File: config.mk
export PLATFORM = asap7
export DESIGN_NAME = std_flow_stage
export DESIGN_NICKNAME = d
export VERILOG_FILES = /design/src/rtl/std_pkg.sv /design/src/rtl/std_register.sv /design/src/rtl/std_flow_stage.sv
export SDC_FILE = /design/constraint.sdc
export NUM_CORES = 1
export LEC_CHECK = 0
export BUFFER_PORTS_ARGS = -buffer_cell BUFx4_ASAP7_75t_R
export CAP_MARGIN = 20
export CORE_AREA = 3 3 7.1 7.3
export CORNER = BC
export DETAILED_ROUTE_END_ITERATION = 8
export DIE_AREA = 0 0 10.1 10.3
export MAX_ROUTING_LAYER = M5
export PLACE_DENSITY = 0.51
export RECOVER_POWER = 100
export SLEW_MARGIN = 5
export SYNTH_ARGS = -nofsm -noshare
export SYNTH_HDL_FRONTEND = slang
export SYNTH_HIERARCHICAL = 1
export SYNTH_MINIMUM_KEEP_SIZE = 0
export SYNTH_SLANG_ARGS = --single-unit
File: constraint.sdc
# times in ps, capacitances in fF
create_clock -name clk -period 210 [get_ports clk]
set_input_delay 0 -clock clk [delete_from_list [all_inputs] [get_ports clk]]
set_output_delay 0 -clock clk [all_outputs]
set_load 1 [all_outputs]
File: src/rtl/std_pkg.sv
// Shared types and constants for the std_* building blocks.
package std_pkg;

   typedef enum logic [1:0] {
      EMPTY = 2'd0,
      HALF  = 2'd1,
      FULL  = 2'd2
   } std_flow_state_t;

   // Clocking/reset flavour of a storage element.
   typedef struct packed {
      logic rising_edge;
      logic async_reset;
      logic active_low;
   } std_clock_info_t;

   localparam std_clock_info_t STD_CLOCK_INFO_ASYNC_LOW = '{
      rising_edge: 1'b1,
      async_reset: 1'b1,
      active_low:  1'b1
   };

endpackage

File: src/rtl/std_register.sv
// Generic enabled register of type T; clock edge and reset style chosen by CLK_INFO.
module std_register
   import std_pkg::*;
#(
   parameter type             T           = logic,
   parameter std_clock_info_t CLK_INFO    = STD_CLOCK_INFO_ASYNC_LOW,
   parameter T                RESET_VALUE = T'(0)
) (
   input  logic clk,
   input  logic rst,
   input  logic en,
   input  T     d,
   output T     q
);

   logic clk_eff;

   assign clk_eff = CLK_INFO.rising_edge ? clk : ~clk;

   generate
      if (CLK_INFO.async_reset && CLK_INFO.active_low) begin : g_async_low
         always_ff @(posedge clk_eff or negedge rst) begin
            if (!rst)    q <= RESET_VALUE;
            else if (en) q <= d;
         end
      end else if (CLK_INFO.async_reset) begin : g_async_high
         always_ff @(posedge clk_eff or posedge rst) begin
            if (rst)     q <= RESET_VALUE;
            else if (en) q <= d;
         end
      end else begin : g_sync
         always_ff @(posedge clk_eff) begin
            if (rst == !CLK_INFO.active_low) q <= RESET_VALUE;
            else if (en)                     q <= d;
         end
      end
   endgenerate

endmodule

File: src/rtl/std_flow_stage.sv
// Two-entry skid buffer: registered in_ready, one-cycle latency, full throughput.
module std_flow_stage
   import std_pkg::*;
#(
   parameter type T = logic
) (
   input  logic       clk,
   input  logic       rst,
   input  logic       in_valid,
   output logic       in_ready,
   input  T           in_data,
   output logic       out_valid,
   input  logic       out_ready,
   output T           out_data,
   output logic [1:0] occupancy
);

   std_flow_state_t state_q, state_d;
   logic            in_ready_q, in_ready_d;
   T                main_q, main_d;
   T                skid_q, skid_d;
   logic            main_en, skid_en;
   logic            in_xfer, out_xfer;

   assign in_ready  = in_ready_q;
   assign out_valid = (state_q != EMPTY);
   assign out_data  = main_q;
   assign occupancy = 2'(state_q);

   assign in_xfer  = in_valid & in_ready_q;
   assign out_xfer = out_valid & out_ready;

   // Next state and data-path enables.
   always_comb begin
      state_d = state_q;
      main_en = 1'b0;
      main_d  = in_data;
      skid_en = 1'b0;
      skid_d  = in_data;
      case (state_q)
         EMPTY: begin
            if (in_xfer) begin
               main_en = 1'b1;
               state_d = HALF;
            end
         end
         HALF: begin
            if (in_xfer && out_xfer) begin
               main_en = 1'b1;
            end else if (in_xfer) begin
               skid_en = 1'b1;
               state_d = FULL;
            end else if (out_xfer) begin
               state_d = EMPTY;
            end
         end
         FULL: begin
            if (out_xfer) begin
               main_d  = skid_q;
               main_en = 1'b1;
               state_d = HALF;
            end
         end
         default: state_d = EMPTY;
      endcase
      // Computed from next state so in_ready never sees out_ready combinationally.
      in_ready_d = (state_d != FULL);
   end

   std_register #(
      .T           (std_flow_state_t),
      .CLK_INFO    (STD_CLOCK_INFO_ASYNC_LOW),
      .RESET_VALUE (EMPTY)
   ) u_state (
      .clk (clk), .rst (rst), .en (1'b1), .d (state_d), .q (state_q)
   );

   std_register #(
      .T           (logic),
      .CLK_INFO    (STD_CLOCK_INFO_ASYNC_LOW),
      .RESET_VALUE (1'b0)
   ) u_in_ready (
      .clk (clk), .rst (rst), .en (1'b1), .d (in_ready_d), .q (in_ready_q)
   );

   std_register #(
      .T           (T),
      .CLK_INFO    (STD_CLOCK_INFO_ASYNC_LOW),
      .RESET_VALUE (T'(0))
   ) u_main (
      .clk (clk), .rst (rst), .en (main_en), .d (main_d), .q (main_q)
   );

   std_register #(
      .T           (T),
      .CLK_INFO    (STD_CLOCK_INFO_ASYNC_LOW),
      .RESET_VALUE (T'(0))
   ) u_skid (
      .clk (clk), .rst (rst), .en (skid_en), .d (skid_d), .q (skid_q)
   );

endmodule

Word-level counts from Yosys, hierarchy flattened
Index checks and enable logic that the tools add are counted.
Word-level totals
  register bits after elaboration: 5
  input bits: 5
  output and inout port bits: 5
  word-level logic and storage cells: 26
Operators by class
  reduce and logical (&&, ||, !) cells: 3
  multiplexer cells: 14
  equality and inequality tests: 3
  bitwise logic cells: 2
Operators by type and width (count)
  two-way mux 2 bit: 5
  two-way mux 1 bit: 7
  case mux 2 bit (3 select lines): 1
  case mux 1 bit (3 select lines): 1
  bitwise AND 1 bit: 2
  equality test 2 x 1 -> 1 bit (second input constant): 1
  equality test 2 bit (second input constant): 1
  logical NOT 2 bit: 1
  inequality test 2 bit (second input constant): 1
  nonzero test 2 bit: 1
  logical AND 1 bit: 1

Logic depth before layout (Yosys ltp)
Gate-level depths: netlist of run 1.
  word-level depth: 7
  mapped depth: 6
  gate-level depth less buffers: 6

Cells and area by module
The synthesis of run 1 kept the hierarchy.
Modules (own cells, without submodules)
  std_register at u_in_ready ...: sequential area each 0.379 µm², area an instance 0.656 µm², instances 3, cells an instance 5
  std_flow_stage: sequential area each 0.000 µm², area an instance 1.939 µm², instances 1, cells an instance 21
  std_register at u_state: sequential area each 0.758 µm², area an instance 1.268 µm², instances 1, cells an instance 9

Worst setup path after synthesis of run 1
OpenSTA, ideal clock, no wires.
  path type: flip-flop to flip-flop
  start point: register u_state/q[1] (netlist name)
  end point: register u_main.q
  path slack: 57.5 ps
  required time: 195.4 ps
  cell stages (with the launch flop): 6
  clock period less this slack: 152.5 ps
  buffers on the path: 0
  data arrival time: 137.9 ps
  setup time: 14.6 ps
  cell sequence: DFFASRHQNx1 INVx1 INVx1 OR3x1 NAND3x1 AO21x2
Between the ends
  word-level cells in the longest chain between the ends: 5
  elaborated cells between the ends (all ways): 11
  those cells by class: eq/ne (2); mux (5); bitwise (1); reduce/logical (3)
Ends and longest elaborated chain
  start, declared: RTL line std_register.sv:13  | output T q
  start signal, assigned: RTL line std_register.sv:23  | if (!rst) q <= RESET_VALUE;
  start signal, assigned: RTL line std_register.sv:24  | else if (en) q <= d;
  nonzero test 2 bit: RTL line std_flow_stage.sv:26  | assign out_valid = (state_q != EMPTY);
  bitwise AND 1 bit: RTL line std_flow_stage.sv:31  | assign out_xfer = out_valid & out_ready;
  logical AND 1 bit: RTL line std_flow_stage.sv:48  | if (in_xfer && out_xfer) begin
  two-way mux 1 bit: RTL line std_flow_stage.sv:48
  case mux 1 bit (3 select lines) (*): RTL line std_flow_stage.sv:40  | case (state_q)
  via main_en: RTL line std_flow_stage.sv:22  | logic main_en, skid_en;
  end signal, assigned: RTL line std_register.sv:23
  end signal, assigned: RTL line std_register.sv:24
  end, declared: RTL line std_register.sv:13
The timed path passes the listed nets; every way through them passes the cells marked *.
A chain may end at the register's enable or synchronous reset.

Worst setup path after layout of run 1
  start point: register u_state/q[0] (netlist name)
  end point: register u_skid.q
Between the ends
  word-level cells in the longest chain between the ends: 5
  elaborated cells between the ends (all ways): 6
  those cells by class: eq/ne (1); mux (2); bitwise (1); reduce/logical (2)
Ends and longest elaborated chain (RTL line)
  nonzero test 2 bit: std_flow_stage.sv:26
  bitwise AND 1 bit: std_flow_stage.sv:31
  logical AND 1 bit: std_flow_stage.sv:48
  two-way mux 1 bit: std_flow_stage.sv:48
  two-way mux 1 bit (*): std_flow_stage.sv:40
  via skid_en: std_flow_stage.sv:22
  end signal, assigned: std_register.sv:23
  end signal, assigned: std_register.sv:24
  end, declared: std_register.sv:13
Marked as above.

==> results of run 1 <==
==> area by class of cell <==
class | count | area (sq um)
flip-flops and latches | 5 | 1.90
fillers | 106 | 8.68
inverters | 9 | 0.394
well taps | 30 | 0.875
repair buffers | 13 | 1.21
clock buffers | 4 | 0.292
tie cells | 11 | 0.481
multi-input cells | 26 | 2.58
==> Yosys cell counts <==
cell and instances:
OAI21x1 1, AO21x2 5, NAND3x1 1, TIEHIx1 5, OR3x1 3, DFFASRHQNx1 5
NAND2x1 2, AO221x1 1, OA21x2 1, AND3x1 1, OR2x2 1, AO21x1 2
AND4x1 1, INVx1 8, OR4x1 1, INVx3 1, OR2x6 1, NOR2x1 5
==> power groups by stage <==
stage / Combinational [mW] / Clock (mW) / Sequential (mW)
4_1_cts: 0.0725 / 0.0411 / 0.0513
2_1_floorplan: 0.0488 / 0 / 0.0512
5_1_grt: 0.0728 / 0.0426 / 0.0523
3_3_place_gp: 0.0706 / 0 / 0.0518
3_5_place_dp: 0.0707 / 0 / 0.0519
6_report: 0.0680 / 0.0405 / 0.0514
==> worst max path at each step <==
| stage | startpoint | end | slack (ps) | depth (start not counted) |
|---|---|---|---|---|
| after floorplan | u_state/q[1]$_DFFE_PN0P_ | u_main/q$_DFFE_PN0P_ | 57 | 5 |
| after global placement | u_state/q[1]$_DFFE_PN0P_ | u_main/q$_DFFE_PN0P_ | 53 | 5 |
| after detailed placement | u_state/q[1]$_DFFE_PN0P_ | u_main/q$_DFFE_PN0P_ | 52 | 5 |
| after CTS | u_state/q[1]$_DFFE_PN0P_ | u_main/q$_DFFE_PN0P_ | 51 | 5 |
| after global routing | u_state/q[0]$_DFFE_PN0P_ | u_skid/q$_DFFE_PN0P_ | 40 | 6 |
| final | u_state/q[0]$_DFFE_PN0P_ | u_skid/q$_DFFE_PN0P_ | 48 | 5 |
==> critical path, stage by stage, from the launching register on <==
cell and delay, ps:
DFFASRHQNx1 44, INVx1 18, INVx1 18, OR4x1 37, INVx1 13, AO21x2 17
==> flip-flops by register name, indices dropped and copies added, names as in the netlist <==
| name | flops |
|---|---|
| u_in_ready/q | 1 |
| u_main/q | 1 |
| u_skid/q | 1 |
| u_state/q | 2 |
==> logic make-up after synthesis <==
kind of cell,after synthesis
buf+inv,9
flops,5
other cells,5
simple gates,16
compound gates,10
==> routing by layer <==
layer	global-route usage	wire, um	up-vias
M3	0.0207	43	16
M1	-	-	176
M5	0.0129	8	0
M7	-	0	-
M2	0.0285	47	203
M6	-	0	0
M4	0.0130	13	7
==> metrics by stage <==
stage,hold WS [ps],instances,setup slack (ps)
floorplan,-16.9,51,57.5
global placement,1.50,90,52.7
detailed placement,1.63,90,52.3
CTS,1.23,98,50.8
global route,1.50,98,40.3
finish,1.68,98,48.0
==> flow_metrics.py, run 1 <==
metrics = {
    "outcome": {
        "outcome": "finished, final reports clean",
    },
    "global_routing": {
        "grt_max_degree": 9,
        "grt_pass1_vias": 413,
        "track_usage": 0.0193,
        "grt_pass1_wl_um": 179,
        "overflow": 0,
    },
    "routing": {
        "dr.pass1.iters": 4,
        "dr_total_vias": 402,
        "wirelength_um": 113,
        "wl_per_cell_um": 1.15,
        "drt_iter0_drc": 2,
        "ant_nets": 0,
        "viasPerCell": 4.10,
        "drc": 0,
    },
    "timing": {
        "fin_crit_sh": 0.771,
        "maxSlewHeadroom": 0.877,
        "rsz0062_at_grt": "no",
        "setup_violations": 0,
        "fin_skew_ps": 1.30,
        "fmax_mhz": 6170,
        "finalMaxSlewViolations": 0,
        "hold_viol": 0,
        "setup_tns_ps": 0,
        "tightest_slew_ps": 39.3,
        "fin_crit_ps": 162,
    },
    "cells_and_area": {
        "final_cell_mix": "TIEHIx1 (11), INVx1 (9), BUFx4 (9)",
        "nets": 74,
        "final_common_cell": "TIEHIx1",
        "num_antenna_cells": 0,
        "syn_to_final_growth_pct": 49.3,
        "final_layout_size_suffix_gt1_frac": 0.368,
        "final_util": 0.471,
        "final_area_sq_um": 7.73,
    },
    "clock_network": {
        "cts_resized": 0,
        "clk_path_buf_depth": 2,
        "h-tree-depth": 1,
        "postCtsSetupBuffers": 0,
        "cts_sinks": 5,
        "cts_buffers": 3,
        "clk_latency_ps": 27,
        "cts_tree": "done",
        "cts_root_buf": "BUFx2",
        "ctsHoldBuffers": 4,
        "clkTransAtPathRegs_ps": 10,
    },
    "synthesis": {
        "ys_seq_area_frac": 0.366,
        "ys_types": 18,
        "synth_comb_area_leader": "simple AND/OR/NAND/NOR gates",
        "synth_area_sq_um": 5.18,
        "yosysWarnings": 36,
        "synth_top_area_share": 0.366,
        "yosys_register_bits": 5,
        "synth_area_leader_cell": "DFFASRHQNx1",
        "synth-compound-area-share": 0.203,
        "syn_avg_cell_area_sq_um": 0.115,
        "synth-adder-area-share": 0,
        "synthSimpleGateAreaFrac": 0.307,
        "synth_cells": 45,
        "synth-xor-area-share": 0,
        "synth_top_cells_by_area": "DFFASRHQNx1 (37%), AO21x2 (9.9%), NOR2x1 (8.5%)",
    },
    "pwr": {
        "power.internal_mw": 0.109,
        "combPwrFrac": 0.425,
        "pwr-share-seq": 0.321,
        "power.total_mw": 0.160,
        "p_sw_frac": 0.320,
        "ir_worst_vdd_mv": 3.43,
        "switchingPower_mw": 0.0511,
        "p_leak_nw": 3.63,
        "clock_power_share": 0.253,
        "p_per_area_mw_per_mm2": 20700,
    },
    "die": {
        "start_util": 0.316,
        "die_area_sq_um": 104,
        "die_w_um": 10.1,
        "core_sq_um": 16.4,
        "rows": 15,
        "ioPinCount": 10,
        "die-height_um": 10.3,
    },
    "placed_design": {
        "place_area_sq_um": 7.23,
        "hpwl_um": 94.9,
        "place_congestion": 0.477,
        "portBuffers": 9,
    },
    "min_path": {
        "min_to": "u_state/q[1]$_DFFE_PN0P_",
        "hp-class": "input port to flip-flop",
        "min_from": "out_ready",
        "hold_path_depth": 3,
    },
    "critical_path": {
        "cp-end-kind": "flip-flop",
        "crit_type": "flip-flop to flip-flop",
        "critPathArrivalTime_ps": 175,
        "r2r_start": "u_state/q[0]$_DFFE_PN0P_",
        "required_ps": 223,
        "r2r_cells": 5,
        "r2r_end": "u_skid/q$_DFFE_PN0P_",
        "path_max_fanout": 5,
        "startpoint_type": "flip-flop",
        "r2r_setup_slack_ps": 48,
    },
    "flow_run": {
        "max_cap_viol_count": 0,
    },
}
Power figures use the tool's default switching activity.
==> inputs of run 2 (changes only) <==
- PLACE_DENSITY: 0.51 -> 0.53
- clock period: 210 -> 140 ps (I/O delays scaled with it)
==> run 2 against run 1 <==
Compared with the run above: the run now ends with negative setup slack unresolved; global-route usage up 0.060 points; register-to-register slack worse by 53 ps; cell area up 12%; clock-buffer cell count unchanged; combinational power up 90%; die area unchanged; critical endpoint unchanged; largest cell class unchanged; largest power group unchanged.
==> flow_metrics.py, run 2 (synthesis results as in run 1) <==
metrics = {
    "critical_path": {
        "path_max_fanout": 5,
        "cp.buffers_inverters": 3,
        "r2r_end": "u_skid/q$_DFFE_PN0P_",
        "cp_slowest_cell": "DFFASRHQNx1",
        "r2r_cells": 6,
        "required_ps": 162,
        "cpPeakStageDelay_ps": 45,
        "critPathArrivalTime_ps": 167,
        "crit_type": "flip-flop to flip-flop",
        "cp.depth": 6,
        "cp-end-kind": "flip-flop",
        "startpoint_type": "flip-flop",
        "r2r_start": "u_state/q[0]$_DFFE_PN0P_",
        "cp_cell_sequence": "INVx2 -> INVx3 -> OR4x1 -> INVx1 -> NOR2x1 -> AO21x2",
        "r2r_setup_slack_ps": -5,
        "crit_family": "flip-flops",
    },
    "global_routing": {
        "grt_util_m4": 0.00589,
        "busiest_layer": "M2",
        "grt_pass1_wl_um": 193,
        "grt_pass1_vias": 433,
        "grt_util_m3": 0.0201,
        "grt_max_degree": 8,
        "overflow": 0,
        "track_usage": 0.0199,
        "grtUsagem2": 0.0319,
    },
    "timing": {
        "fin_hold_ws_ps": 2.70,
        "finalMaxSlewViolations": 0,
        "tightest_slew_ps": 24.4,
        "fin_crit_sh": 1.03,
        "rsz0062_at_grt": "yes",
        "fin_crit_ps": 145,
        "maxSlewHeadroom": 0.924,
        "setup_tns_ps": -7.37,
        "fmax_mhz": 6910,
        "hold_viol": 0,
        "setup_ws_ps": -4.64,
        "fin_skew_ps": 1.07,
        "setup_violations": 2,
    },
    "routing": {
        "drt_iter0_drc": 22,
        "drc": 0,
        "wl_m2_um": 47,
        "dr_total_vias": 429,
        "dr.pass1.iters": 2,
        "wirelength_um": 114,
        "ant_nets": 0,
        "m3WireLength_um": 41,
        "wl_per_cell_um": 1.09,
        "viasPerCell": 4.09,
        "m4_wirelength_um": 8,
    },
    "min_path": {
        "hold_path_depth": 3,
        "min_to": "u_state/q[1]$_DFFE_PN0P_",
        "min_from": "out_ready",
        "hp-class": "input port to flip-flop",
    },
    "clock_network": {
        "clk_path_buf_depth": 2,
        "cts_buffers": 3,
        "clk_latency_ps": 27,
        "cts_sinks": 5,
        "clkTransAtPathRegs_ps": 10,
        "cts_tree": "done",
        "h-tree-depth": 1,
        "cts_root_buf": "BUFx2",
    },
    "cells_and_area": {
        "final_common_cell": "TIEHIx1",
        "final_area_sq_um": 8.65,
        "nets": 81,
        "num_antenna_cells": 0,
        "final_util": 0.527,
        "largest_register_ffs": 2,
        "top_register": "u_state/q",
        "final_layout_size_suffix_gt1_frac": 0.507,
        "syn_to_final_growth_pct": 67.0,
        "fillers": 114,
        "multi_input_area_sq_um": 2.76,
        "seqCellArea_sq_um": 1.90,
        "final_cell_mix": "TIEHIx1 (11), BUFx4 (9), BUFx2 (8)",
        "layout.cells.non_filler": 105,
    },
    "die": {
        "die_area_sq_um": 104,
        "start_util": 0.316,
        "die_w_um": 10.1,
        "rows": 15,
        "die-height_um": 10.3,
        "core_sq_um": 16.4,
        "ioPinCount": 10,
    },
    "placed_design": {
        "place_area_sq_um": 7.92,
        "dp_slack_ps": -2.97,
        "dp_cells": 96,
        "place_congestion": 0.486,
        "hpwl_um": 99.7,
        "portBuffers": 9,
    },
    "outcome": {
        "violations": "negative setup slack",
        "outcome": "complete, but fails checks",
    },
    "pwr": {
        "power.total_mw": 0.267,
        "p_per_area_mw_per_mm2": 30900,
        "ir_worst_vdd_mv": 6.13,
        "p_leak_nw": 4.69,
    },
    "flow_run": {
        "max_cap_viol_count": 0,
    },
}
run 2: changes by cell type in the layout (fill, tap and decap cells not counted):
cell	change
BUFx3	+6
BUFx6f	+1
INVx1	-4
INVx2	+3
INVx3	+1
NAND2x1	-2
NAND2x2	+2
OR2x4	-1
OR2x6	+1
run 2: cell type report:
cell class,instances,share of cell area
Clock buffer,4,0.0337
Tap cell,30,0.101
Tie cell,11,0.0556
Sequential cell,5,0.219
Multi-Input combinational cell,26,0.319
Timing Repair Buffer,20,0.218
Inverter,9,0.0540
run 2: worst max path at each step:
stage                             start                   end
2_1_floorplan  u_state/q[0]$_DFFE_PN0P_  u_skid/q$_DFFE_PN0P_
3_3_place_gp   u_state/q[1]$_DFFE_PN0P_  u_main/q$_DFFE_PN0P_
3_5_place_dp   u_state/q[0]$_DFFE_PN0P_  u_skid/q$_DFFE_PN0P_
4_1_cts        u_state/q[0]$_DFFE_PN0P_  u_skid/q$_DFFE_PN0P_
5_1_grt        u_state/q[0]$_DFFE_PN0P_  u_skid/q$_DFFE_PN0P_
6_report       u_state/q[0]$_DFFE_PN0P_  u_skid/q$_DFFE_PN0P_
run 2: what timing repair did:
action	in CTS	in global routing
setup buffers	0	1
endpoints found under the setup margin	2	5
hold buffers	4	0
endpoints found under the hold margin	6	0
resized for setup	0	1
pin swaps	2	5
run 2: report_power, final:
part	switching (mW)	internal, mW
combinational	0.0506	0.0784
sequential	0.0108	0.0663
clock	0.0237	0.0374
total	0.0850	0.182
run 2: tightest hold or removal path: cells and delay by family:
kind                   cells  cell delay (ps)
AO/OA/AOI/OAI              2               23
buffers and inverters      1               17
run 2: per-layer routing:
layer,up-vias,part of all wire
M7,-,0
M6,0,0
M5,0,0.14
M4,8,0.070
M3,13,0.36
M2,218,0.41
M1,190,-
==> inputs of run 3 (changes only) <==
- ABC_AREA: not set -> 1
- PLACE_DENSITY: 0.53 -> 0.55
==> run 3 against run 2 <==
Compared with the run above: the run still ends with negative setup slack unresolved; routed wire length decreased by 4.4%; register-to-register slack improved by 3 ps; global-route usage decreased by 0.086 points; area after synthesis increased by 5.9%; combinational power increased by 92%; sequential share of layout area decreased by 0.82 points; cell area increased by 3.9%; flip-flop and latch count unchanged; clock power decreased by 2%; critical path type unchanged.
==> flow_metrics.py, run 3 <==
metrics = {
    "clock_network": {
        "cts_root_buf": "BUFx2",
        "clkTransAtPathRegs_ps": 9,
        "cts_tree": "done",
        "clk_latency_ps": 26,
        "cts_buffers": 3,
        "cts_sinks": 5,
        "clk_path_buf_depth": 2,
        "h-tree-depth": 1,
        "postCtsSetupBuffers": 0,
    },
    "pwr": {
        "p_leak_nw": 4.65,
        "switchingPower_mw": 0.162,
        "ir_worst_vdd_mv": 7.74,
        "power.total_mw": 0.406,
        "combPwrFrac": 0.611,
        "clock_power_share": 0.148,
        "power.internal_mw": 0.244,
        "pwr-share-seq": 0.242,
        "p_sw_frac": 0.399,
        "p_per_area_mw_per_mm2": 45200,
    },
    "flow_run": {
        "max_cap_viol_count": 0,
    },
    "die": {
        "die_area_sq_um": 104,
        "die_w_um": 10.1,
        "start_util": 0.334,
        "rows": 15,
        "core_sq_um": 16.4,
        "ioPinCount": 10,
        "die-height_um": 10.3,
    },
    "timing": {
        "setup_ws_ps": -1.45,
        "finalMaxSlewViolations": 0,
        "fin_skew_ps": 1.19,
        "hold_viol": 0,
        "setup_tns_ps": -1.45,
        "fin_crit_ps": 141,
        "fin_crit_sh": 1.01,
        "fin_hold_ws_ps": 2.44,
        "tightest_slew_ps": 32.0,
        "maxSlewHeadroom": 0.900,
        "setup_violations": 1,
        "rsz0062_at_grt": "yes",
        "fmax_mhz": 7070,
    },
    "routing": {
        "drt_iter0_drc": 5,
        "wl_per_cell_um": 1.02,
        "viasPerCell": 3.96,
        "dr_total_vias": 424,
        "dr.pass1.iters": 2,
        "ant_nets": 0,
        "drc": 0,
        "wirelength_um": 109,
    },
    "global_routing": {
        "grt_pass1_wl_um": 180,
        "track_usage": 0.0190,
        "grt_pass1_vias": 388,
        "grt_max_degree": 6,
        "overflow": 0,
    },
    "placed_design": {
        "place_congestion": 0.489,
        "hpwl_um": 97,
        "portBuffers": 9,
    },
    "outcome": {
        "violations": "negative setup slack",
        "outcome": "complete, but fails checks",
    },
    "cells_and_area": {
        "syn_to_final_growth_pct": 63.8,
        "largest_register_ffs": 2,
        "top_register": "u_state/q",
        "num_antenna_cells": 0,
        "nets": 83,
        "final_layout_size_suffix_gt1_frac": 0.494,
        "final_common_cell": "TIEHIx1",
        "final_cell_mix": "TIEHIx1 (11), BUFx2 (9), BUFx4 (9)",
    },
    "synthesis": {
        "synth_top_cells_by_area": "DFFASRHQNx1 (35%), OAI21x1 (13%), NAND2x2 (11%)",
        "synth_top_area_share": 0.346,
        "synth_cells": 45,
        "syn_avg_cell_area_sq_um": 0.122,
        "synth_area_leader_cell": "DFFASRHQNx1",
        "yosys_register_bits": 5,
        "ys_async_sr_fraction": 1.00,
        "synth-main-ff-cell": "DFFASRHQNx1",
        "synth_common_cells": "INVx1 (6), OAI21x1 (6), AOI21x1 (5), DFFASRHQNx1 (5), TIEHIx1 (5)",
        "ys_types": 13,
        "synth_area_sq_um": 5.48,
        "yosysWarnings": 36,
        "ys_seq_area_frac": 0.346,
    },
    "critical_path": {
        "startpoint_type": "flip-flop",
        "crit_type": "flip-flop to flip-flop",
        "critPathArrivalTime_ps": 163,
        "cp-end-kind": "flip-flop",
        "path_max_fanout": 5,
        "required_ps": 161,
    },
    "min_path": {
        "hp-class": "input port to flip-flop",
    },
}
## run 3: cell count changes in the layout (fill, tap and decap cells not counted), sizes merged, moves of 2 or more
cell / change
AO21: -7
OAI21: +5
NOR2: -2
AOI21: +5
BUF: +2
NAND2: +6
OR3: -3
OR2: -2
## run 3: final timing paths
kind / from / to / slack (ps) / depth (start not counted)
worst max-delay path: u_state/q[1]$_DFFE_PN0P_ / u_in_ready/q$_DFFE_PN0P_ / -1 / 8
worst min-delay path: out_ready / u_skid/q$_DFFE_PN0P_ / 2 / 3
worst max register to register: u_state/q[1]$_DFFE_PN0P_ / u_in_ready/q$_DFFE_PN0P_ / -1 / 8
worst min register to register: u_skid/q$_DFFE_PN0P_ / u_skid/q$_DFFE_PN0P_ / 38 / 1
max in group asynchronous: rst / u_in_ready/q$_DFFE_PN0P_ / 120 / 4
min in group asynchronous: rst / u_state/q[1]$_DFFE_PN0P_ / 8 / 4
## run 3: critical path, stage by stage (launching register included)
cell and delay (ps):
DFFASRHQNx1 45, INVx2 11, INVx3 10, AOI21x1 18
INVx2 8, AOI21x1 18, INVx3 8, NAND2x2 8
OAI21x1 7
## run 3: layout make-up
cell class | count | area, sq um
Fill cell | 118 | 7.42
Clock buffer | 4 | 0.292
Tie cell | 11 | 0.481
Inverter | 10 | 0.554
Tap cell | 30 | 0.875
Multi-Input combinational cell | 25 | 2.84
Sequential cell | 5 | 1.90
Timing Repair Buffer | 22 | 2.04
## run 3: what timing repair did
action                     CTS  global route
hold buffers                 4             0
gates resized for setup      0             1
pin swaps                    1             1
setup endpoints to repair    3             4
hold endpoints to repair     6             0
## run 3: per-layer routing
| metal | wire, um | GRT usage | part of all wire |
|---|---|---|---|
| M6 | 0 | - | 0 |
| M2 | 46 | 0.0296 | 0.42 |
| M4 | 14 | 0.0141 | 0.13 |
| M5 | 6 | 0.00912 | 0.055 |
| M3 | 41 | 0.0210 | 0.38 |
| M7 | 0 | - | 0 |
## run 3: cells by family after synthesis
logic type | share of synthesized area
AO/OA/AOI/OAI | 0.234
AND/OR/NAND/NOR | 0.285
other | 0.0399
flip-flops | 0.346
buffers and inverters | 0.0957
## run 3: stage by stage
step | std cells | worst slack [ps] | cell area (sq um) | util
after floorplan | 51 | -4.47 | 5.77 | -
after global placement | 99 | 0.0570 | 8.35 | 0.509
after detailed placement | 99 | -0.235 | 8.35 | 0.509
after CTS | 107 | -1.71 | 8.94 | 0.545
after global routing | 107 | -7.73 | 8.98 | 0.548
final | 107 | -1.45 | 8.98 | 0.548
## run 3: power by group through the flow
| stage | clock network, mW | logic, mW | registers (mW) |
|---|---|---|---|
| after global routing | 0.0643 | 0.262 | 0.0992 |
| final | 0.0600 | 0.248 | 0.0981 |
| after CTS | 0.0608 | 0.246 | 0.0983 |
| after detailed placement | 0 | 0.244 | 0.0992 |
| after floorplan | 0 | 0.136 | 0.0996 |
| after global placement | 0 | 0.244 | 0.0990 |
